Note: the PDK is modified. The flow below ran on ASAP7 with modified .lib files, in which the cells' delays, pin capacitances and power were randomly rescaled. The results are therefore not those of the original ASAP7. The other PDK files (.lef, .gds, wire RC) are unchanged.

`config.mk`:
```
export PLATFORM = asap7
export DESIGN_NAME = approx_comparator_pipe_flat
export DESIGN_NICKNAME = d
export VERILOG_FILES = /design/src/rtl/approx_comparator_pipe_if.sv /design/src/rtl/approx_comparator_pipe.sv /design/src/flat_wrapper.sv
export SDC_FILE = /design/constraint.sdc
export NUM_CORES = 1
export LEC_CHECK = 0
export ABC_AREA = 1
export BUFFER_PORTS_ARGS = -buffer_cell BUFx2_ASAP7_75t_R
export CORE_AREA = 1.2 1.2 11.6 11.8
export CORNER = TC
export CTS_CLUSTER_DIAMETER = 5
export DETAILED_ROUTE_END_ITERATION = 10
export DIE_AREA = 0 0 12.8 13
export PLACE_DENSITY = 0.62
export SYNTH_ARGS = -nofsm -noshare
export SYNTH_HDL_FRONTEND = slang
export SYNTH_SLANG_ARGS = --single-unit
export TC_NLDM_LIB_FILES = /design/modified/asap7sc7p5t_AO_RVT_TT_nldm_211120.lib /design/modified/asap7sc7p5t_INVBUF_RVT_TT_nldm_220122.lib /design/modified/asap7sc7p5t_OA_RVT_TT_nldm_211120.lib /design/modified/asap7sc7p5t_SIMPLE_RVT_TT_nldm_211120.lib /design/modified/asap7sc7p5t_SEQ_RVT_TT_nldm_220123.lib
```
`constraint.sdc`:
```
# times in ps, capacitances in fF
create_clock -name clk -period 370 [get_ports clk]
set_input_delay 55.5 -clock clk [delete_from_list [all_inputs] [get_ports clk]]
set_output_delay 55.5 -clock clk [all_outputs]
set_load 3 [all_outputs]
```
`src/rtl/approx_comparator_pipe_if.sv`:
```
// Handshake bundle for approx_comparator_pipe: operand channel, result channel
// and mismatch statistics.
interface approx_comparator_pipe_if #(
    parameter int WIDTH = 32,
    parameter int TAG_W = 4,
    parameter int CNT_W = 16
);
    logic             in_valid;
    logic             in_ready;
    logic [WIDTH-1:0] in_a;
    logic [WIDTH-1:0] in_b;
    logic             in_mode;
    logic [TAG_W-1:0] in_tag;
    logic             out_valid;
    logic             out_ready;
    logic             out_gt;
    logic             out_eq;
    logic             out_lt;
    logic             out_mode;
    logic [TAG_W-1:0] out_tag;
    logic             err_clr;
    logic [CNT_W-1:0] err_cnt;

    modport master (
        output in_valid, in_a, in_b, in_mode, in_tag, out_ready, err_clr,
        input  in_ready, out_valid, out_gt, out_eq, out_lt, out_mode, out_tag, err_cnt
    );

    modport slave (
        input  in_valid, in_a, in_b, in_mode, in_tag, out_ready, err_clr,
        output in_ready, out_valid, out_gt, out_eq, out_lt, out_mode, out_tag, err_cnt
    );
endinterface

```
`src/rtl/approx_comparator_pipe.sv`:
```
// Two-stage pipelined unsigned magnitude comparator with exact/approximate mode.
// Optional mismatch statistics counter enabled by macro APPROX_ERR_STAT_EN.
module approx_comparator_pipe #(
    parameter int WIDTH       = 32,
    parameter int SEG_W       = 8,
    parameter int APPROX_BITS = 8,
    parameter int TAG_W       = 4,
    parameter int CNT_W       = 16
) (
    input  logic                      clk,
    input  logic                      rst,
    approx_comparator_pipe_if.slave   bus
);
    localparam int NSEG = WIDTH / SEG_W;
    localparam logic [WIDTH-1:0] KEEP_MASK = {WIDTH{1'b1}} << APPROX_BITS;

    // Scan segments LSB to MSB so the most significant non-equal segment decides.
    function automatic logic [2:0] seg_combine(input logic [NSEG-1:0] gt,
                                               input logic [NSEG-1:0] eq);
        logic [2:0] res;
        res = 3'b010;
        for (int i = 0; i < NSEG; i++) begin
            res = eq[i] ? res : (gt[i] ? 3'b100 : 3'b001);
        end
        return res;
    endfunction

    logic [WIDTH-1:0] a_mask_s, b_mask_s;
    logic [NSEG-1:0]  seg_gt_s, seg_eq_s;
    logic             in_ready_s, s1_load_s, s2_load_s;

    logic             s1_valid_r, s1_mode_r;
    logic [NSEG-1:0]  s1_gt_r, s1_eq_r;
    logic [TAG_W-1:0] s1_tag_r;
    logic             out_valid_r, out_gt_r, out_eq_r, out_lt_r, out_mode_r;
    logic [TAG_W-1:0] out_tag_r;

    assign in_ready_s = !s1_valid_r || !out_valid_r || bus.out_ready;
    assign s1_load_s  = bus.in_valid && in_ready_s;
    assign s2_load_s  = s1_valid_r && (!out_valid_r || bus.out_ready);

    // Clear the ignored LSBs of both operands in approximate mode.
    always_comb begin
        a_mask_s = bus.in_a;
        b_mask_s = bus.in_b;
        if (bus.in_mode) begin
            a_mask_s = bus.in_a & KEEP_MASK;
            b_mask_s = bus.in_b & KEEP_MASK;
        end else begin
            a_mask_s = bus.in_a;
            b_mask_s = bus.in_b;
        end
    end

    // Per-segment partial compares on the (possibly masked) operands.
    always_comb begin
        seg_gt_s = '0;
        seg_eq_s = '0;
        for (int i = 0; i < NSEG; i++) begin
            seg_gt_s[i] = a_mask_s[i*SEG_W +: SEG_W] > b_mask_s[i*SEG_W +: SEG_W];
            seg_eq_s[i] = a_mask_s[i*SEG_W +: SEG_W] == b_mask_s[i*SEG_W +: SEG_W];
        end
    end

    // Stage 1: segment flags, mode and tag.
    always_ff @(posedge clk or posedge rst) begin
        if (rst) begin
            s1_valid_r <= 1'b0;
            s1_gt_r    <= '0;
            s1_eq_r    <= '0;
            s1_mode_r  <= 1'b0;
            s1_tag_r   <= '0;
        end else begin
            if (in_ready_s) begin
                s1_valid_r <= bus.in_valid;
            end
            if (s1_load_s) begin
                s1_gt_r   <= seg_gt_s;
                s1_eq_r   <= seg_eq_s;
                s1_mode_r <= bus.in_mode;
                s1_tag_r  <= bus.in_tag;
            end
        end
    end

    // Stage 2: output register; holds while the consumer stalls.
    always_ff @(posedge clk or posedge rst) begin
        if (rst) begin
            out_valid_r <= 1'b0;
            out_gt_r    <= 1'b0;
            out_eq_r    <= 1'b0;
            out_lt_r    <= 1'b0;
            out_mode_r  <= 1'b0;
            out_tag_r   <= '0;
        end else begin
            if (!out_valid_r || bus.out_ready) begin
                out_valid_r <= s1_valid_r;
            end
            if (s2_load_s) begin
                {out_gt_r, out_eq_r, out_lt_r} <= seg_combine(s1_gt_r, s1_eq_r);
                out_mode_r <= s1_mode_r;
                out_tag_r  <= s1_tag_r;
            end
        end
    end

    assign bus.in_ready  = in_ready_s;
    assign bus.out_valid = out_valid_r;
    assign bus.out_gt    = out_gt_r;
    assign bus.out_eq    = out_eq_r;
    assign bus.out_lt    = out_lt_r;
    assign bus.out_mode  = out_mode_r;
    assign bus.out_tag   = out_tag_r;

`ifdef APPROX_ERR_STAT_EN
    logic [NSEG-1:0]  xseg_gt_s, xseg_eq_s;
    logic [NSEG-1:0]  s1_xgt_r, s1_xeq_r;
    logic [2:0]       out_xres_r;
    logic [CNT_W-1:0] err_cnt_r;
    logic             mismatch_s;

    // Unmasked segment compares used only to score approximation errors.
    always_comb begin
        xseg_gt_s = '0;
        xseg_eq_s = '0;
        for (int i = 0; i < NSEG; i++) begin
            xseg_gt_s[i] = bus.in_a[i*SEG_W +: SEG_W] > bus.in_b[i*SEG_W +: SEG_W];
            xseg_eq_s[i] = bus.in_a[i*SEG_W +: SEG_W] == bus.in_b[i*SEG_W +: SEG_W];
        end
    end

    assign mismatch_s = out_valid_r && bus.out_ready && out_mode_r &&
                        (out_xres_r != {out_gt_r, out_eq_r, out_lt_r});

    // Exact-path shadow registers travelling alongside the main pipe.
    always_ff @(posedge clk or posedge rst) begin
        if (rst) begin
            s1_xgt_r   <= '0;
            s1_xeq_r   <= '0;
            out_xres_r <= 3'b000;
        end else begin
            if (s1_load_s) begin
                s1_xgt_r <= xseg_gt_s;
                s1_xeq_r <= xseg_eq_s;
            end
            if (s2_load_s) begin
                out_xres_r <= seg_combine(s1_xgt_r, s1_xeq_r);
            end
        end
    end

    // Saturating mismatch counter; clear wins over increment.
    always_ff @(posedge clk or posedge rst) begin
        if (rst) begin
            err_cnt_r <= '0;
        end else if (bus.err_clr) begin
            err_cnt_r <= '0;
        end else if (mismatch_s && (err_cnt_r != {CNT_W{1'b1}})) begin
            err_cnt_r <= err_cnt_r + {{(CNT_W-1){1'b0}}, 1'b1};
        end
    end

    assign bus.err_cnt = err_cnt_r;
`else
    logic unused_err_clr_s;
    assign unused_err_clr_s = bus.err_clr;
    assign bus.err_cnt      = {CNT_W{1'b0}};
`endif
endmodule

```
`src/flat_wrapper.sv`:
```
// flat-port wrapper written by rule: the top's interface ports become plain ports
module approx_comparator_pipe_flat 
#(
    parameter int WIDTH       = 32,
    parameter int SEG_W       = 8,
    parameter int APPROX_BITS = 8,
    parameter int TAG_W       = 4,
    parameter int CNT_W       = 16
)
  (clk, rst, bus_in_valid, bus_in_a, bus_in_b, bus_in_mode, bus_in_tag, bus_out_ready, bus_err_clr, bus_in_ready, bus_out_valid, bus_out_gt, bus_out_eq, bus_out_lt, bus_out_mode, bus_out_tag, bus_err_cnt);
  approx_comparator_pipe_if #(.WIDTH(WIDTH), .TAG_W(TAG_W), .CNT_W(CNT_W)) bus_i ();
  input  logic clk;
  input  logic rst;
  input wire logic [$bits(bus_i.in_valid)-1:0] bus_in_valid;
  input wire logic [$bits(bus_i.in_a)-1:0] bus_in_a;
  input wire logic [$bits(bus_i.in_b)-1:0] bus_in_b;
  input wire logic [$bits(bus_i.in_mode)-1:0] bus_in_mode;
  input wire logic [$bits(bus_i.in_tag)-1:0] bus_in_tag;
  input wire logic [$bits(bus_i.out_ready)-1:0] bus_out_ready;
  input wire logic [$bits(bus_i.err_clr)-1:0] bus_err_clr;
  output wire logic [$bits(bus_i.in_ready)-1:0] bus_in_ready;
  output wire logic [$bits(bus_i.out_valid)-1:0] bus_out_valid;
  output wire logic [$bits(bus_i.out_gt)-1:0] bus_out_gt;
  output wire logic [$bits(bus_i.out_eq)-1:0] bus_out_eq;
  output wire logic [$bits(bus_i.out_lt)-1:0] bus_out_lt;
  output wire logic [$bits(bus_i.out_mode)-1:0] bus_out_mode;
  output wire logic [$bits(bus_i.out_tag)-1:0] bus_out_tag;
  output wire logic [$bits(bus_i.err_cnt)-1:0] bus_err_cnt;
  assign bus_i.in_valid = bus_in_valid;
  assign bus_i.in_a = bus_in_a;
  assign bus_i.in_b = bus_in_b;
  assign bus_i.in_mode = bus_in_mode;
  assign bus_i.in_tag = bus_in_tag;
  assign bus_i.out_ready = bus_out_ready;
  assign bus_i.err_clr = bus_err_clr;
  assign bus_in_ready = bus_i.in_ready;
  assign bus_out_valid = bus_i.out_valid;
  assign bus_out_gt = bus_i.out_gt;
  assign bus_out_eq = bus_i.out_eq;
  assign bus_out_lt = bus_i.out_lt;
  assign bus_out_mode = bus_i.out_mode;
  assign bus_out_tag = bus_i.out_tag;
  assign bus_err_cnt = bus_i.err_cnt;
  approx_comparator_pipe #(.WIDTH(WIDTH), .SEG_W(SEG_W), .APPROX_BITS(APPROX_BITS), .TAG_W(TAG_W), .CNT_W(CNT_W)) u_core (.clk(clk), .rst(rst), .bus(bus_i));
endmodule
```
`asap7_excerpts/config.mk`:
```
# From asap7/config.mk (excerpt)
# The design's config.mk overrides what is set with ?=.
export DONT_USE_CELLS          = *x1p*_ASAP7* *xp*_ASAP7*
export DONT_USE_CELLS          += SDF* ICG*
export IO_PLACER_H             ?= M4
export IO_PLACER_V             ?= M5
export MIN_ROUTING_LAYER       ?= M2
export MIN_CLK_ROUTING_LAYER   ?= M4
export MAX_ROUTING_LAYER       ?= M7
```
`asap7_excerpts/tech.lef`:
```
# From asap7/lef/asap7_tech_1x_201209.lef (excerpt)
LAYER M1
  TYPE ROUTING ;
  DIRECTION VERTICAL ;
  PITCH 0.036 ;
  WIDTH 0.018 ;
END M1
LAYER M2
  TYPE ROUTING ;
  DIRECTION HORIZONTAL ;
  WIDTH 0.018 ;
  PITCH 0.045 0.036 ;
END M2
LAYER M3
  TYPE ROUTING ;
  DIRECTION VERTICAL ;
  PITCH 0.036 ;
  WIDTH 0.018 ;
END M3
LAYER M4
  TYPE ROUTING ;
  DIRECTION HORIZONTAL ;
  PITCH 0.048 ;
  WIDTH 0.024 ;
END M4
LAYER M5
  TYPE ROUTING ;
  DIRECTION VERTICAL ;
  PITCH 0.048 ;
  WIDTH 0.024 ;
END M5
LAYER M6
  TYPE ROUTING ;
  DIRECTION HORIZONTAL ;
  PITCH 0.064 ;
  WIDTH 0.032 ;
END M6
LAYER M7
  TYPE ROUTING ;
  DIRECTION VERTICAL ;
  PITCH 0.064 ;
  WIDTH 0.032 ;
  TYPE ROUTING ;
  DIRECTION VERTICAL ;
END M7
# From asap7/lef/asap7sc7p5t_28_R_1x_220121a.lef (excerpt)
SITE asap7sc7p5t
  CLASS CORE ;
  SIZE 0.054 BY 0.270 ;
END asap7sc7p5t
```
`asap7_excerpts/setRC.tcl`:
```
# From asap7/setRC.tcl (excerpt)
# kohm/um and fF/um, for estimates until the routed wires are extracted.
set_layer_rc -layer M2 -resistance 4.62311E-02 -capacitance 1.84542E-01
set_layer_rc -layer M3 -resistance 3.63251E-02 -capacitance 1.53955E-01
set_layer_rc -layer M4 -resistance 2.03083E-02 -capacitance 1.89434E-01
set_layer_rc -layer M5 -resistance 1.93005E-02 -capacitance 1.71593E-01
set_layer_rc -layer M6 -resistance 1.18619E-02 -capacitance 1.76146E-01
set_layer_rc -layer M7 -resistance 1.25311E-02 -capacitance 1.47030E-01
set_wire_rc -signal -resistance 3.23151E-02 -capacitance 1.73323E-01
set_wire_rc -clock -resistance 5.13971E-02 -capacitance 1.44549E-01
```
`asap7_excerpts/modified/cells.lib`:
```
/* modified .lib (not the original values) */
/* Excerpt of the modified library that the flow read. It holds, for a selection of cell families,
   the type with the most total area after synthesis of run 1. Some cells of the worst setup path
   after synthesis of run 1 are included. Some of that path's arcs have their delay table, with only
   the index points near the path's slews and loads. The other tables are samples, cut to their
   first index points. Units and nominal conditions, the same in each file, are given once.
   Everything else is left out. */
/* /design/modified/asap7sc7p5t_AO_RVT_TT_nldm_211120.lib (modified) */
library (asap7sc7p5t_AO_RVT_TT_nldm_211120) {
  delay_model : table_lookup;
  capacitive_load_unit (1,ff);
  leakage_power_unit : "1pW";
  time_unit : "1ps";
  voltage_unit : "1V";
  nom_voltage : 0.7;
  lu_table_template (delay_template_7x7_x1) {
    variable_1 : input_net_transition;
    variable_2 : total_output_net_capacitance;
  }
  cell (AO21x1_ASAP7_75t_R) {
    area : 0.08748;
    leakage_power () {
      value : 118.906;
    }
    pin (Y) {
      direction : output;
      function : "(A1 * A2) + (B)";
      timing () {
        related_pin : "A1";
        timing_sense : positive_unate;
        timing_type : combinational;
        cell_rise (delay_template_7x7_x1) {
          index_1 ("5, 10, 20");
          index_2 ("0.72, 1.44");
          values ( \
            "16.3236, 19.5276", \
            "17.4083, 20.6107", \
            "19.4007, 22.6064" \
          );
        }
      }
    }
    pin (A1) {
      direction : input;
      capacitance : 0.572706;
      rise_capacitance : 0.572706;
      fall_capacitance : 0.563903;
    }
    pin (A2) {
      direction : input;
      capacitance : 0.587121;
      rise_capacitance : 0.587121;
      fall_capacitance : 0.586698;
    }
    pin (B) {
      direction : input;
      capacitance : 0.587859;
      rise_capacitance : 0.581445;
      fall_capacitance : 0.587859;
    }
  }
}
/* /design/modified/asap7sc7p5t_INVBUF_RVT_TT_nldm_220122.lib (modified) */
library (asap7sc7p5t_INVBUF_RVT_TT_nldm_211120) {
  lu_table_template (delay_template_7x7_x1) {
    variable_1 : input_net_transition;
    variable_2 : total_output_net_capacitance;
  }
  power_lut_template (power_template_7x7_x1) {
    variable_1 : input_transition_time;
    variable_2 : total_output_net_capacitance;
  }
  cell (BUFx2_ASAP7_75t_R) {
    area : 0.0729;
    leakage_power () {
      value : 98.2267;
    }
    pin (Y) {
      direction : output;
      function : "A";
      timing () {
        related_pin : "A";
        timing_sense : positive_unate;
        timing_type : combinational;
        cell_rise (delay_template_7x7_x1) {
          index_1 ("5, 10, 20");
          index_2 ("1.44, 2.88");
          values ( \
            "9.76929, 11.682", \
            "10.7948, 12.6673", \
            "12.6584, 14.5435" \
          );
        }
      }
    }
    pin (A) {
      direction : input;
      capacitance : 0.550307;
      rise_capacitance : 0.550307;
      fall_capacitance : 0.550257;
    }
  }
  cell (INVx1_ASAP7_75t_R) {
    area : 0.04374;
    leakage_power () {
      value : 59.8558;
    }
    pin (Y) {
      direction : output;
      function : "!A";
      timing () {
        related_pin : "A";
        timing_sense : negative_unate;
        timing_type : combinational;
        cell_fall (delay_template_7x7_x1) {
          index_1 ("5, 10");
          index_2 ("1.44, 2.88");
          values ( \
            "4.61792, 7.19296", \
            "5.58778, 8.16024" \
          );
        }
      }
      internal_power () {
        related_pin : "A";
        rise_power (power_template_7x7_x1) {
          index_1 ("5, 10, 20");
          index_2 ("0.72, 1.44, 2.88");
          values ( \
            "0.168991, 0.173412, 0.176399", \
            "0.161569, 0.165741, 0.167018", \
            "0.158967, 0.161604, 0.166846" \
          );
        }
      }
    }
    pin (A) {
      direction : input;
      capacitance : 0.42775;
      rise_capacitance : 0.42775;
      fall_capacitance : 0.427556;
    }
  }
}
/* /design/modified/asap7sc7p5t_OA_RVT_TT_nldm_211120.lib (modified) */
library (asap7sc7p5t_OA_RVT_TT_nldm_211120) {
  lu_table_template (delay_template_7x7_x1) {
    variable_1 : input_net_transition;
    variable_2 : total_output_net_capacitance;
  }
  power_lut_template (power_template_7x7_x1) {
    variable_1 : input_transition_time;
    variable_2 : total_output_net_capacitance;
  }
  cell (OAI21x1_ASAP7_75t_R) {
    area : 0.11664;
    leakage_power () {
      value : 137.283;
    }
    pin (Y) {
      direction : output;
      function : "(!A1 * !A2) + (!B)";
      timing () {
        related_pin : "A1";
        timing_sense : negative_unate;
        timing_type : combinational;
        cell_rise (delay_template_7x7_x1) {
          index_1 ("5, 10, 20");
          index_2 ("1.44, 2.88");
          values ( \
            "9.62242, 13.7512", \
            "10.7507, 14.9055", \
            "13.1568, 17.326" \
          );
        }
      }
      internal_power () {
        related_pin : "B";
        when : "(!A1 * A2)";
        rise_power (power_template_7x7_x1) {
          index_1 ("5, 10, 20");
          index_2 ("0.72, 1.44, 2.88");
          values ( \
            "0.340016, 0.343668, 0.349536", \
            "0.330112, 0.336726, 0.33913", \
            "0.325808, 0.327741, 0.335366" \
          );
        }
      }
    }
    pin (A1) {
      direction : input;
      capacitance : 1.00116;
      rise_capacitance : 1.00116;
      fall_capacitance : 0.987345;
    }
    pin (A2) {
      direction : input;
      capacitance : 0.857247;
      rise_capacitance : 0.857247;
      fall_capacitance : 0.85718;
    }
    pin (B) {
      direction : input;
      capacitance : 1.12562;
      rise_capacitance : 1.1237;
      fall_capacitance : 1.12562;
    }
  }
}
/* /design/modified/asap7sc7p5t_SIMPLE_RVT_TT_nldm_211120.lib (modified) */
library (asap7sc7p5t_SIMPLE_RVT_TT_nldm_211120) {
  lu_table_template (delay_template_7x7_x1) {
    variable_1 : input_net_transition;
    variable_2 : total_output_net_capacitance;
  }
  cell (AND2x2_ASAP7_75t_R) {
    area : 0.08748;
    leakage_power () {
      value : 142.297;
    }
    pin (Y) {
      direction : output;
      function : "(A * B)";
      timing () {
        related_pin : "B";
        timing_sense : positive_unate;
        timing_type : combinational;
        cell_fall (delay_template_7x7_x1) {
          index_1 ("5, 10, 20");
          index_2 ("1.44, 2.88");
          values ( \
            "14.8259, 17.2396", \
            "16.1444, 18.5714", \
            "19.0105, 21.4218" \
          );
        }
      }
    }
    pin (A) {
      direction : input;
      capacitance : 0.502659;
      rise_capacitance : 0.502659;
      fall_capacitance : 0.488907;
    }
    pin (B) {
      direction : input;
      capacitance : 0.547375;
      rise_capacitance : 0.547066;
      fall_capacitance : 0.547375;
    }
  }
  cell (MAJx2_ASAP7_75t_R) {
    area : 0.13122;
    leakage_power () {
      value : 198.607;
    }
    pin (Y) {
      direction : output;
      function : "(A * B) + (A * C) + (B * C)";
      timing () {
        related_pin : "A";
        timing_sense : positive_unate;
        timing_type : combinational;
        cell_rise (delay_template_7x7_x1) {
          index_1 ("5, 10, 20");
          index_2 ("1.44, 2.88");
          values ( \
            "14.3923, 16.9462", \
            "15.372, 17.9208", \
            "17.5203, 20.0591" \
          );
        }
      }
    }
    pin (A) {
      direction : input;
      capacitance : 0.40638;
      rise_capacitance : 0.406133;
      fall_capacitance : 0.40638;
    }
    pin (B) {
      direction : input;
      capacitance : 0.766843;
      rise_capacitance : 0.760764;
      fall_capacitance : 0.766843;
    }
    pin (C) {
      direction : input;
      capacitance : 0.652127;
      rise_capacitance : 0.652127;
      fall_capacitance : 0.651561;
    }
  }
  cell (NAND2x1_ASAP7_75t_R) {
    area : 0.08748;
    leakage_power () {
      value : 59.3031;
    }
    pin (Y) {
      direction : output;
      function : "(!A) + (!B)";
      timing () {
        related_pin : "A";
        timing_sense : negative_unate;
        timing_type : combinational;
        cell_rise (delay_template_7x7_x1) {
          index_1 ("5, 10");
          index_2 ("0.72, 1.44");
          values ( \
            "10.2733, 13.2079", \
            "11.9716, 15.0025" \
          );
        }
      }
    }
    pin (A) {
      direction : input;
      capacitance : 0.930772;
      rise_capacitance : 0.930772;
      fall_capacitance : 0.896733;
    }
    pin (B) {
      direction : input;
      capacitance : 0.930911;
      rise_capacitance : 0.929512;
      fall_capacitance : 0.930911;
    }
  }
  cell (NOR2x1_ASAP7_75t_R) {
    area : 0.08748;
    leakage_power () {
      value : 97.6547;
    }
    pin (Y) {
      direction : output;
      function : "(!A * !B)";
      timing () {
        related_pin : "A";
        timing_sense : negative_unate;
        timing_type : combinational;
        cell_rise (delay_template_7x7_x1) {
          index_1 ("5, 10");
          index_2 ("0.72, 1.44, 2.88");
          values ( \
            "8.07165, 10.5117, 15.3186", \
            "9.37932, 11.8386, 16.6705" \
          );
        }
      }
    }
    pin (A) {
      direction : input;
      capacitance : 0.89121;
      rise_capacitance : 0.857731;
      fall_capacitance : 0.89121;
    }
    pin (B) {
      direction : input;
      capacitance : 0.90529;
      rise_capacitance : 0.90529;
      fall_capacitance : 0.903092;
    }
  }
  cell (OR2x2_ASAP7_75t_R) {
    area : 0.08748;
    pin (Y) {
      direction : output;
      function : "(A) + (B)";
      timing () {
        related_pin : "B";
        timing_sense : positive_unate;
        timing_type : combinational;
        cell_fall (delay_template_7x7_x1) {
          index_1 ("10, 20");
          index_2 ("1.44, 2.88, 5.76");
          values ( \
            "15.4232, 17.6144, 21.2588", \
            "17.4859, 19.6775, 23.325" \
          );
        }
      }
    }
    pin (A) {
      direction : input;
      capacitance : 0.481381;
      rise_capacitance : 0.470685;
      fall_capacitance : 0.481381;
    }
    pin (B) {
      direction : input;
      capacitance : 0.494726;
      rise_capacitance : 0.494726;
      fall_capacitance : 0.493581;
    }
  }
  cell (OR3x1_ASAP7_75t_R) {
    area : 0.08748;
    leakage_power () {
      value : 97.7986;
    }
    pin (Y) {
      direction : output;
      function : "(A) + (B) + (C)";
    }
    pin (A) {
      direction : input;
      capacitance : 0.561934;
      rise_capacitance : 0.561934;
      fall_capacitance : 0.559941;
    }
    pin (B) {
      direction : input;
      capacitance : 0.525409;
      rise_capacitance : 0.514656;
      fall_capacitance : 0.525409;
    }
    pin (C) {
      direction : input;
      capacitance : 0.525681;
      rise_capacitance : 0.513924;
      fall_capacitance : 0.525681;
    }
  }
  cell (TIEHIx1_ASAP7_75t_R) {
    area : 0.04374;
    leakage_power () {
      value : 0.973285;
    }
    pin (H) {
      direction : output;
      function : "1";
    }
  }
  cell (XNOR2x2_ASAP7_75t_R) {
    area : 0.16038;
    leakage_power () {
      value : 328.786;
    }
    pin (Y) {
      direction : output;
      function : "(A * B) + (!A * !B)";
      timing () {
        related_pin : "A";
        timing_sense : positive_unate;
        timing_type : combinational;
        when : "B";
        cell_rise (delay_template_7x7_x1) {
          index_1 ("5, 10, 20");
          index_2 ("1.44, 2.88");
          values ( \
            "19.8862, 23.2423", \
            "20.9348, 24.2904", \
            "22.9763, 26.3209" \
          );
        }
      }
    }
    pin (A) {
      direction : input;
      capacitance : 0.84621;
      rise_capacitance : 0.842502;
      fall_capacitance : 0.84621;
    }
    pin (B) {
      direction : input;
      capacitance : 0.818103;
      rise_capacitance : 0.818103;
      fall_capacitance : 0.72712;
    }
  }
}
/* /design/modified/asap7sc7p5t_SEQ_RVT_TT_nldm_220123.lib (modified) */
library (asap7sc7p5t_SEQ_RVT_TT_nldm_220123) {
  lu_table_template (delay_template_7x7) {
    variable_1 : input_net_transition;
    variable_2 : total_output_net_capacitance;
  }
  power_lut_template (passive_power_template_7x1) {
    variable_1 : input_transition_time;
  }
  cell (DFFASRHQNx1_ASAP7_75t_R) {
    area : 0.37908;
    leakage_power () {
      value : 415.519;
    }
    pin (QN) {
      direction : output;
      function : "IQN";
      timing () {
        related_pin : "CLK";
        timing_sense : non_unate;
        timing_type : rising_edge;
        cell_rise (delay_template_7x7) {
          index_1 ("5, 10");
          index_2 ("0.72, 1.44, 2.88");
          values ( \
            "38.4645, 42.3544, 48.7512", \
            "39.758, 43.6467, 50.0478" \
          );
        }
      }
    }
    pin (CLK) {
      direction : input;
      capacitance : 0.36569;
      rise_capacitance : 0.36569;
      fall_capacitance : 0.364266;
      internal_power () {
        when : "(!D * !RESETN * !SETN * !QN)";
        rise_power (passive_power_template_7x1) {
          index_1 ("5, 10");
          values ( \
            "0.248323, 0.24562" \
          );
        }
      }
    }
    pin (D) {
      direction : input;
      capacitance : 0.443726;
      rise_capacitance : 0.443726;
      fall_capacitance : 0.441416;
    }
    pin (RESETN) {
      direction : input;
      capacitance : 0.584434;
      rise_capacitance : 0.584434;
      fall_capacitance : 0.582486;
    }
    pin (SETN) {
      direction : input;
      capacitance : 0.852766;
      rise_capacitance : 0.85102;
      fall_capacitance : 0.852766;
    }
    ff (IQN,IQNN) {
      clear : "!SETN";
      clocked_on : "CLK";
      next_state : "!D";
      preset : "!RESETN";
    }
  }
}
```
# results with the modified .lib
== Word-level counts from Yosys, hierarchy flattened ==
Cells that the tools add are included.
Storage, ports and cells
  register bits after elaboration: 23
  latch bits: 0
  bits in writable memories: 0
  memory bits (read-only): 0
  input port bits: 74
  output and inout bits: 26
  logic and storage cells: 36
  memories kept: 0
Operators by class
  add/sub/neg operators: 0
  $mul: 0
  div/mod/pow operators: 0
  magnitude comparators: 4
  equal/unequal tests: 4
  shift operators: 0
  multiplexer cells: 10
  bitwise operators: 0
  reductions and logical operators: 7
Operator list (number)
  $eq 8x8->1: 4
  $gt 8x8->1: 4
  $mux 3: 8
  $mux 8: 2
  $logic_or 1x1->1: 3
  $logic_and 1x1->1: 2
  $logic_not 1->1: 2

== Logic depth before layout (Yosys ltp) ==
Gate-level depths: netlist of run 1.
  depth after elaboration: 5
  depth in mapped cells: 10
  gate-level depth less buffers: 10

== Worst setup path after synthesis of run 1 ==
Ideal clock, no wire load.
  kind: input-to-reg
  start point: input port bus_in_b[15]
  end point: register u_core.s1_eq_r[1]
  setup time: 13.7 ps
  data arrival time: 142.7 ps
  data required time: 356.3 ps
  path slack: 213.7 ps
  cell stages on the path: 6
  buffers on the path: 0
  path through: INVx1 AND2x2 OR4x1 OR2x2 OAI21x1 AND2x4
On the way
  cells in the longest elaborated chain, start to end: 1
Ends and longest elaborated chain
  from (decl): line flat_wrapper.sv:16  | input wire logic [$bits(bus_i.in_b)-1:0] bus_in_b;
  $eq 8x8->1: line approx_comparator_pipe.sv:61  | seg_eq_s[i] = a_mask_s[i*SEG_W +: SEG_W] == b_mask_s[i*SEG_W +: SEG_W];
  to (signal assigned): line approx_comparator_pipe.sv:79  | s1_eq_r <= seg_eq_s;
  to (decl): line approx_comparator_pipe.sv:33  | logic [NSEG-1:0] s1_gt_r, s1_eq_r;
No other way between the ends.
A chain may end at the register's enable or synchronous reset.

== Worst setup path after layout of run 1 ==
  start point: register u_core.out_valid_r, in the netlist u_core.bus.out_valid
  end point: register u_core.s1_eq_r[0]
On the way
  cells in the longest elaborated chain, start to end: 4
Ends and longest elaborated chain
  from (decl): line approx_comparator_pipe.sv:35  | logic out_valid_r, out_gt_r, out_eq_r, out_lt_r, out_mode_r;
  from (signal assigned): line approx_comparator_pipe.sv:97  | out_valid_r <= s1_valid_r;
  $logic_not 1->1: line approx_comparator_pipe.sv:38  | assign in_ready_s = !s1_valid_r || !out_valid_r || bus.out_ready;
  $logic_or 1x1->1 (2 in series): line approx_comparator_pipe.sv:38
  $logic_and 1x1->1: line approx_comparator_pipe.sv:39  | assign s1_load_s = bus.in_valid && in_ready_s;
No other way between the ends.

== The excerpt's cells in the synthesized netlist of run 1 ==
Instances and area
  DFFASRHQNx1: number 23, area of all instances 8.719 sq um
  OAI21x1: number 32, area of all instances 3.732 sq um
  INVx1: number 81, area of all instances 3.543 sq um
  NOR2x1: number 25, area of all instances 2.187 sq um
  MAJx2: number 13, area of all instances 1.706 sq um
  NAND2x1: number 16, area of all instances 1.400 sq um
  AO21x1: number 14, area of all instances 1.225 sq um
  BUFx2: number 16, area of all instances 1.166 sq um
  XNOR2x2: number 7, area of all instances 1.123 sq um
  AND2x2: number 12, area of all instances 1.050 sq um
  OR3x1: number 8, area of all instances 0.700 sq um
  OR2x2: number 5, area of all instances 0.437 sq um
  TIEHIx1: number 1, area of all instances 0.044 sq um
  other types (16): number 37, area of all instances 4.534 sq um
  total: number 290, area of all instances 31.566 sq um

== Worst setup path after synthesis of run 1, arc by arc ==
Ideal clock, no wire load.
Start of the path
  kind: input-to-reg
  arrival at the input port: 55.5 ps
Arc by arc
  INVx1: arc A -> Y, edges rise -> fall, input slew 0.0 ps, fanout 3, load 2.22 fF, cell delay 5.0 ps, arrival at the output 60.5 ps
  AND2x2: arc B -> Y, edges fall -> fall, input slew 8.8 ps, fanout 1, load 0.52 fF, cell delay 14.3 ps, arrival at the output 74.8 ps
  OR4x1: arc B -> Y, edges fall -> fall, input slew 5.5 ps, fanout 2, load 1.35 fF, cell delay 24.3 ps, arrival at the output 99.2 ps
  OR2x2: arc B -> Y, edges fall -> fall, input slew 11.9 ps, fanout 2, load 1.97 fF, cell delay 16.6 ps, arrival at the output 115.8 ps
  OAI21x1: arc A1 -> Y, edges fall -> rise, input slew 8.3 ps, fanout 2, load 1.88 fF, cell delay 11.6 ps, arrival at the output 127.4 ps
  AND2x4: arc B -> Y, edges rise -> rise, input slew 17.5 ps, fanout 1, load 0.44 fF, cell delay 15.2 ps, arrival at the output 142.7 ps
End of the path
  data arrival time: 142.7 ps
  data required time: 356.3 ps
  path slack: 213.7 ps

# results with the modified .lib
==> out/qor.txt, run 1 <==
YS warnings - 1
number of DRC markers in iteration 0 - 18
reg2reg setup slack - 186 ps
DRC - 0
Routed Antenna Nets - 0
worst endpoint data arrival time - 198 ps
ratio of final minimum period to clock period - 49.8%
first-pass GRT wire length - 955 µm
vias per std cell - 5.13
leakage - 26.1 nW
Hold Path Depth - 1
Peak Freq - 5430 MHz
CTS max path bufs - 2
Die Y - 13 µm
clk_skew - 2.47 ps
# setup viols final - 0
number of global-route vias before repair - 2,506
# IOs - 100
commonest cells after routing, fill and taps aside - BUFx2, INVx1, OAI21x1
critical path peak fanout - 16
std cell rows - 38
HP Class - reg2reg
commonest non-fill, non-tap cell in the layout - BUFx2
area fraction of the dominant cell type after synthesis - 27.6%
IO Port Bufs - 82
Initial Utilization - 29.8%
Avg Inst Size Synth - 0.109 µm²
Layout fillers - 595
startpoint types - flip-flop
hold_ws - 39.3 ps
DP HPWL - 526 µm
dominant synthesized flop cell - DFFASRHQNx1
Setup CP Type - reg2reg
CTS H-tree depth - 1
status - completed
max incr delay on CP - 49 ps
share of post-route cells with drive strength above 1 - 36.3%
n_diodes - 0
Hold Vio Cnt, Final - 0
post-synthesis sequential area ratio - 27.6%
Worst Setup End Kind - flip-flop
post-synth top area cell - DFFASRHQNx1
setup TNS - 0 ps
Seq. cell area - 8.72 µm²
GRT Overall Usage - 4.18%
CTS tree - built
post-synthesis cell count - 290
DR pass1 iterations - 2
DIE WIDTH - 12.8 µm
grt total ovfl - 0
Die ar. - 166 µm²
max_slew headroom - 70.0%
Slew @ Worst Pin - 96.0 ps
fin worst setup slack - 186 ps
post-synthesis async set-or-reset flop share - 100%
post-CTS resize count - 0
RSZ-0062 raised after global routing - false
multi-input combinational cell area - 17.5 µm²
Layout Utilization - 38.0%
pwr dens - 6890 mW/mm²
clock sinks - 23
Reg clk slew, reported paths - 20 ps
post-synthesis register bit count - 23
critical path, cell by cell - OR3x1 > NAND2x2 > INVx3 > OAI21x1 > OA21x2
Cells after DPL - 466
routed length per instance - 1.20 µm
post-route insts no fill - 470
Place WS - 168 ps
Max-Cap Viols - 0
count of cell types in the netlist - 29
Pins Over Slew Limit - 0
Critical-path top delay cell - DFFASRHQNx1
CTS Root Cell - BUFx2
CP Data Required Time - 383 ps
VDD IR max - 0.00220 V
Worst R2R Path Depth - 5
final WL - 565 µm
CTS Hold Bufs - 0
Via Count - 2,413
top cells by area, synth - DFFASRHQNx1, OAI21x1, INVx1
largest net degree at the start of global routing - 24
Layout area overhead - 27.3%
core area - 106 µm²
Mapped Area - 31.6 µm²
CTS Buf Count - 3
Tmin final - 184 ps
Bufs and invs on worst path - 1
total stage count of the critical path - 5
RePlAce Congestion - 0.541
Top Family by Delay on Critical Path - simple AND/OR/NAND/NOR gates
Nets - 469
Worst-Skew Late Latency - 26 ps
postcts setup bufs - 0
==> state kept, by name, summed over array words and instances (netlist names) <==
register              flops
u_core.s1_valid_r         1
u_core.s1_eq_r            4
u_core.s1_tag_r           4
u_core.bus.out_valid      1
u_core.s1_gt_r            4
u_core.bus.out_lt         1
u_core.s1_mode_r          1
u_core.bus.out_mode       1
u_core.bus.out_tag        4
u_core.bus.out_gt         1
u_core.bus.out_eq         1
==> worst register-to-register path: cells and delay by family, from the launching register on <==
kind            cells  stage delay (ps)
simple gates        2               78
flops               1               49
compound gates      2               27
buf+inv             1               18
==> cells by family (layout without fill, tap and decap cells) <==
kind of cell    count (synthesis)  after routing  share of synthesized area, %
compound gates                 60             60                          21.1
xor+xnor                       12             12                          6.10
fa+ha+maj                      13             13                          5.40
buf+inv                       103            170                          16.8
flops                          23             23                          27.6
other cells                     2             39                         0.277
simple gates                   77             77                          22.7
==> report_power, final <==
part           internal (mW)  switching [mW]  total [mW]
combinational         0.0864          0.0623       0.149
clock                 0.0215          0.0196      0.0411
sequential            0.0784         0.00860      0.0870
total                  0.186          0.0905       0.277
==> Yosys cell counts (all sizes together), types with 2 or more instances <==
| master | n |
|---|---|
| AND2 | 14 |
| MAJ | 13 |
| AO22 | 2 |
| BUF | 19 |
| OR3 | 8 |
| NOR2 | 25 |
| XOR2 | 5 |
| AND3 | 2 |
| DFFASRHQN | 23 |
| INV | 84 |
| NAND2 | 18 |
| OR4 | 2 |
| OR2 | 5 |
| OA21 | 7 |
| XNOR2 | 7 |
| AO21 | 14 |
| OAI21 | 32 |
| NAND3 | 2 |
| OAI22 | 4 |
==> routing by layer <==
layer  vias up  global-route usage [%]  wire length (µm)  part of all wire, %
M1        1032                       -                 -                    -
M2        1180                    8.04               190                   34
M3         130                    7.49               234                   41
M4          69                    1.86                60                   11
M5           2                    3.44                79                   14
M6           0                       0                 0                    0
M7           -                       0                 0                    0
==> stage by stage <==
stage                     power [mW]  instance area (µm²)
after global placement         0.237                 39.8
after floorplan                0.202                 33.2
after CTS                      0.278                 40.2
after global routing           0.288                 40.2
after detailed placement       0.238                 39.8
final                          0.277                 40.2
==> path summary, 6_finish.rpt <==
path | to | from
max | u_core.s1_eq_r[0] | u_core.bus.out_valid
min | u_core.bus.out_lt | u_core.bus.out_lt
max reg2reg | u_core.s1_eq_r[0] | u_core.bus.out_valid
min reg2reg | u_core.bus.out_lt | u_core.bus.out_lt
max in group asynchronous | u_core.bus.out_mode | rst
min in group asynchronous | u_core.bus.out_tag[3] | rst
==> final cells by class <==
cell class	count	share of cell area [%]
repair buffers	82	14.9
well taps	76	5.52
tie cells	39	4.25
flip-flops and latches	23	21.7
inverters	84	9.33
clock buffers	4	0.835
multi-input cells	162	43.5
(Power assumes the default switching activity.)
==> run 2: changes to the inputs <==
- clock period: 370 -> 190 ps (I/O delays scaled with it)
# results with the modified .lib
==> out/qor.txt, run 2 (synthesis gave the netlist of run 1 again) <==
GRT M4 Usage - 1.88% (+0.024 points)
Top Usage Layer GRT - M2
IO Port Bufs - 82 (unchanged)
routed length per instance - 1.21 µm (+0.81%)
clk_skew - 2.01 ps (-0.460 ps)
Worst-Skew Late Latency - 25 ps (about the same)
Hold Vio Cnt, Final - 0 (unchanged)
# setup viols final - 0 (unchanged)
setup TNS - 0 ps (unchanged)
status - completed
HP Class - in2reg
final instance area - 40.3 µm² (+0.25%)
Nets - 471 (+0.43%)
largest net degree at the start of global routing - 24 (unchanged)
postcts setup bufs - 0 (unchanged)
DIE WIDTH - 12.8 µm (unchanged)
Critical-path top delay cell - DFFASRHQNx1
CTS max path bufs - 2 (unchanged)
core area - 106 µm² (unchanged)
Pins Over Slew Limit - 0 (unchanged)
number of global-route vias before repair - 2,525 (+0.76%)
CTS tree - built
DRC - 0 (unchanged)
worst endpoint data arrival time - 168 ps (-30 ps)
CTS Buf Count - 3 (unchanged)
n_diodes - 0 (unchanged)
Top Family by Delay on Critical Path - simple AND/OR/NAND/NOR gates
critical path, cell by cell - OR3x1 > NAND2x2 > BUFx3 > NAND2x1 > OAI21x1
grt M2 use - 8.06% (+0.022 points)
Peak Freq - 6440 MHz (+19%)
Slew @ Worst Pin - 87.0 ps (-8.97 ps)
pwr dens - 13,100 mW/mm² (+90%)
VDD IR max - 0.00398 V (+81%)
commonest non-fill, non-tap cell in the layout - BUFx2
Setup CP Type - reg2reg
Via Count - 2,386 (-1.1%)
Layout area overhead - 27.6%
share of post-route cells with drive strength above 1 - 36.4% (+0.069 points)
Initial Utilization - 29.8% (unchanged)
max incr delay on CP - 49 ps (about the same)
Die ar. - 166 µm² (unchanged)
grt total ovfl - 0 (unchanged)
critical path peak fanout - 14 (-2)
clock sinks - 23 (unchanged)
Routed Antenna Nets - 0 (unchanged)
Reg clk slew, reported paths - 18 ps (-2 ps)
final WL - 572 µm (+1.2%)
RSZ-0062 raised after global routing - false
CTS Root Cell - BUFx2
first-pass GRT wire length - 952 µm (-0.31%)
std cell rows - 38 (unchanged)
Die Y - 13 µm (unchanged)
CTS H-tree depth - 1 (unchanged)
Max-Cap Viols - 0 (unchanged)
RePlAce Congestion - 0.537 (-0.72%)
startpoint types - flip-flop
DR pass1 iterations - 2 (unchanged)
number of DRC markers in iteration 0 - 44 (+26)
DP HPWL - 537 µm (+2.1%)
GRT Overall Usage - 4.19% (+0.0042 points)
M3 Usage GRT - 7.83% (+0.33 points)
ratio of final minimum period to clock period - 81.7% (+32 points)
leakage - 26.2 nW (+0.33%)
Tmin final - 155 ps (-29.0 ps)
vias per std cell - 5.06 (-1.5%)
post-CTS resize count - 0 (unchanged)
CTS Hold Bufs - 0 (unchanged)
Worst Setup End Kind - flip-flop
CP Data Required Time - 203 ps (-181 ps)
# IOs - 100 (unchanged)
Bufs and invs on worst path - 1 (unchanged)
commonest cells after routing, fill and taps aside - BUFx2, INVx1, OAI21x1
max_slew headroom - 72.8% (+2.8 points)
placed cell areas - 40.0 µm² (+0.44%)
==> run 2: path summary, 6_finish.rpt <==
kind,endpoint,slack [ps],depth (start not counted),start
worst min register to register,u_core.bus.out_eq,39,1,u_core.bus.out_eq
worst min-delay path,u_core.s1_tag_r[1],16,2,bus_in_tag[1]
worst max-delay path,u_core.s1_gt_r[0],35,5,u_core.bus.out_valid
min in group asynchronous,u_core.bus.out_tag[1],19,2,rst
worst max register to register,u_core.s1_gt_r[0],35,5,u_core.bus.out_valid
max in group asynchronous,u_core.s1_eq_r[1],154,2,rst
==> run 2: per-stage QoR <==
step	power (mW)	worst slack [ps]	hold slack, ps	utilization [%]	std cells
after floorplan	0.393	44.2	34.0	-	327
after global placement	0.465	39.2	40.1	37.8	468
after detailed placement	0.468	37.9	40.1	37.8	468
after CTS	0.531	33.9	15.1	38.1	472
after global routing	0.548	28.5	13.3	38.1	472
final	0.526	34.8	15.5	38.1	472
==> run 2: final cells by class <==
cell class / count / area [µm²]
clock buffers: 3 / 0.219
clock inverters: 1 / 0.0437
fillers: 610 / 65.6
inverters: 84 / 3.75
multi-input cells: 162 / 17.5
flip-flops and latches: 23 / 8.72
well taps: 76 / 2.22
tie cells: 39 / 1.71
repair buffers: 84 / 6.15
==> run 2: per-layer routing <==
layer	vias up	routed length, µm
M2	1151	199
M1	1036	-
M5	0	65
M4	65	57
M7	-	0
M3	134	250
M6	0	0
==> run 2: power by group <==
| part | internal, mW | switching (mW) | total [mW] | leakage, nW |
|---|---|---|---|---|
| sequential | 0.153 | 0.0167 | 0.170 | 5.84 |
| clock | 0.0279 | 0.0353 | 0.0633 | 0.177 |
| combinational | 0.171 | 0.122 | 0.293 | 20.1 |
| total | 0.352 | 0.174 | 0.526 | 26.2 |
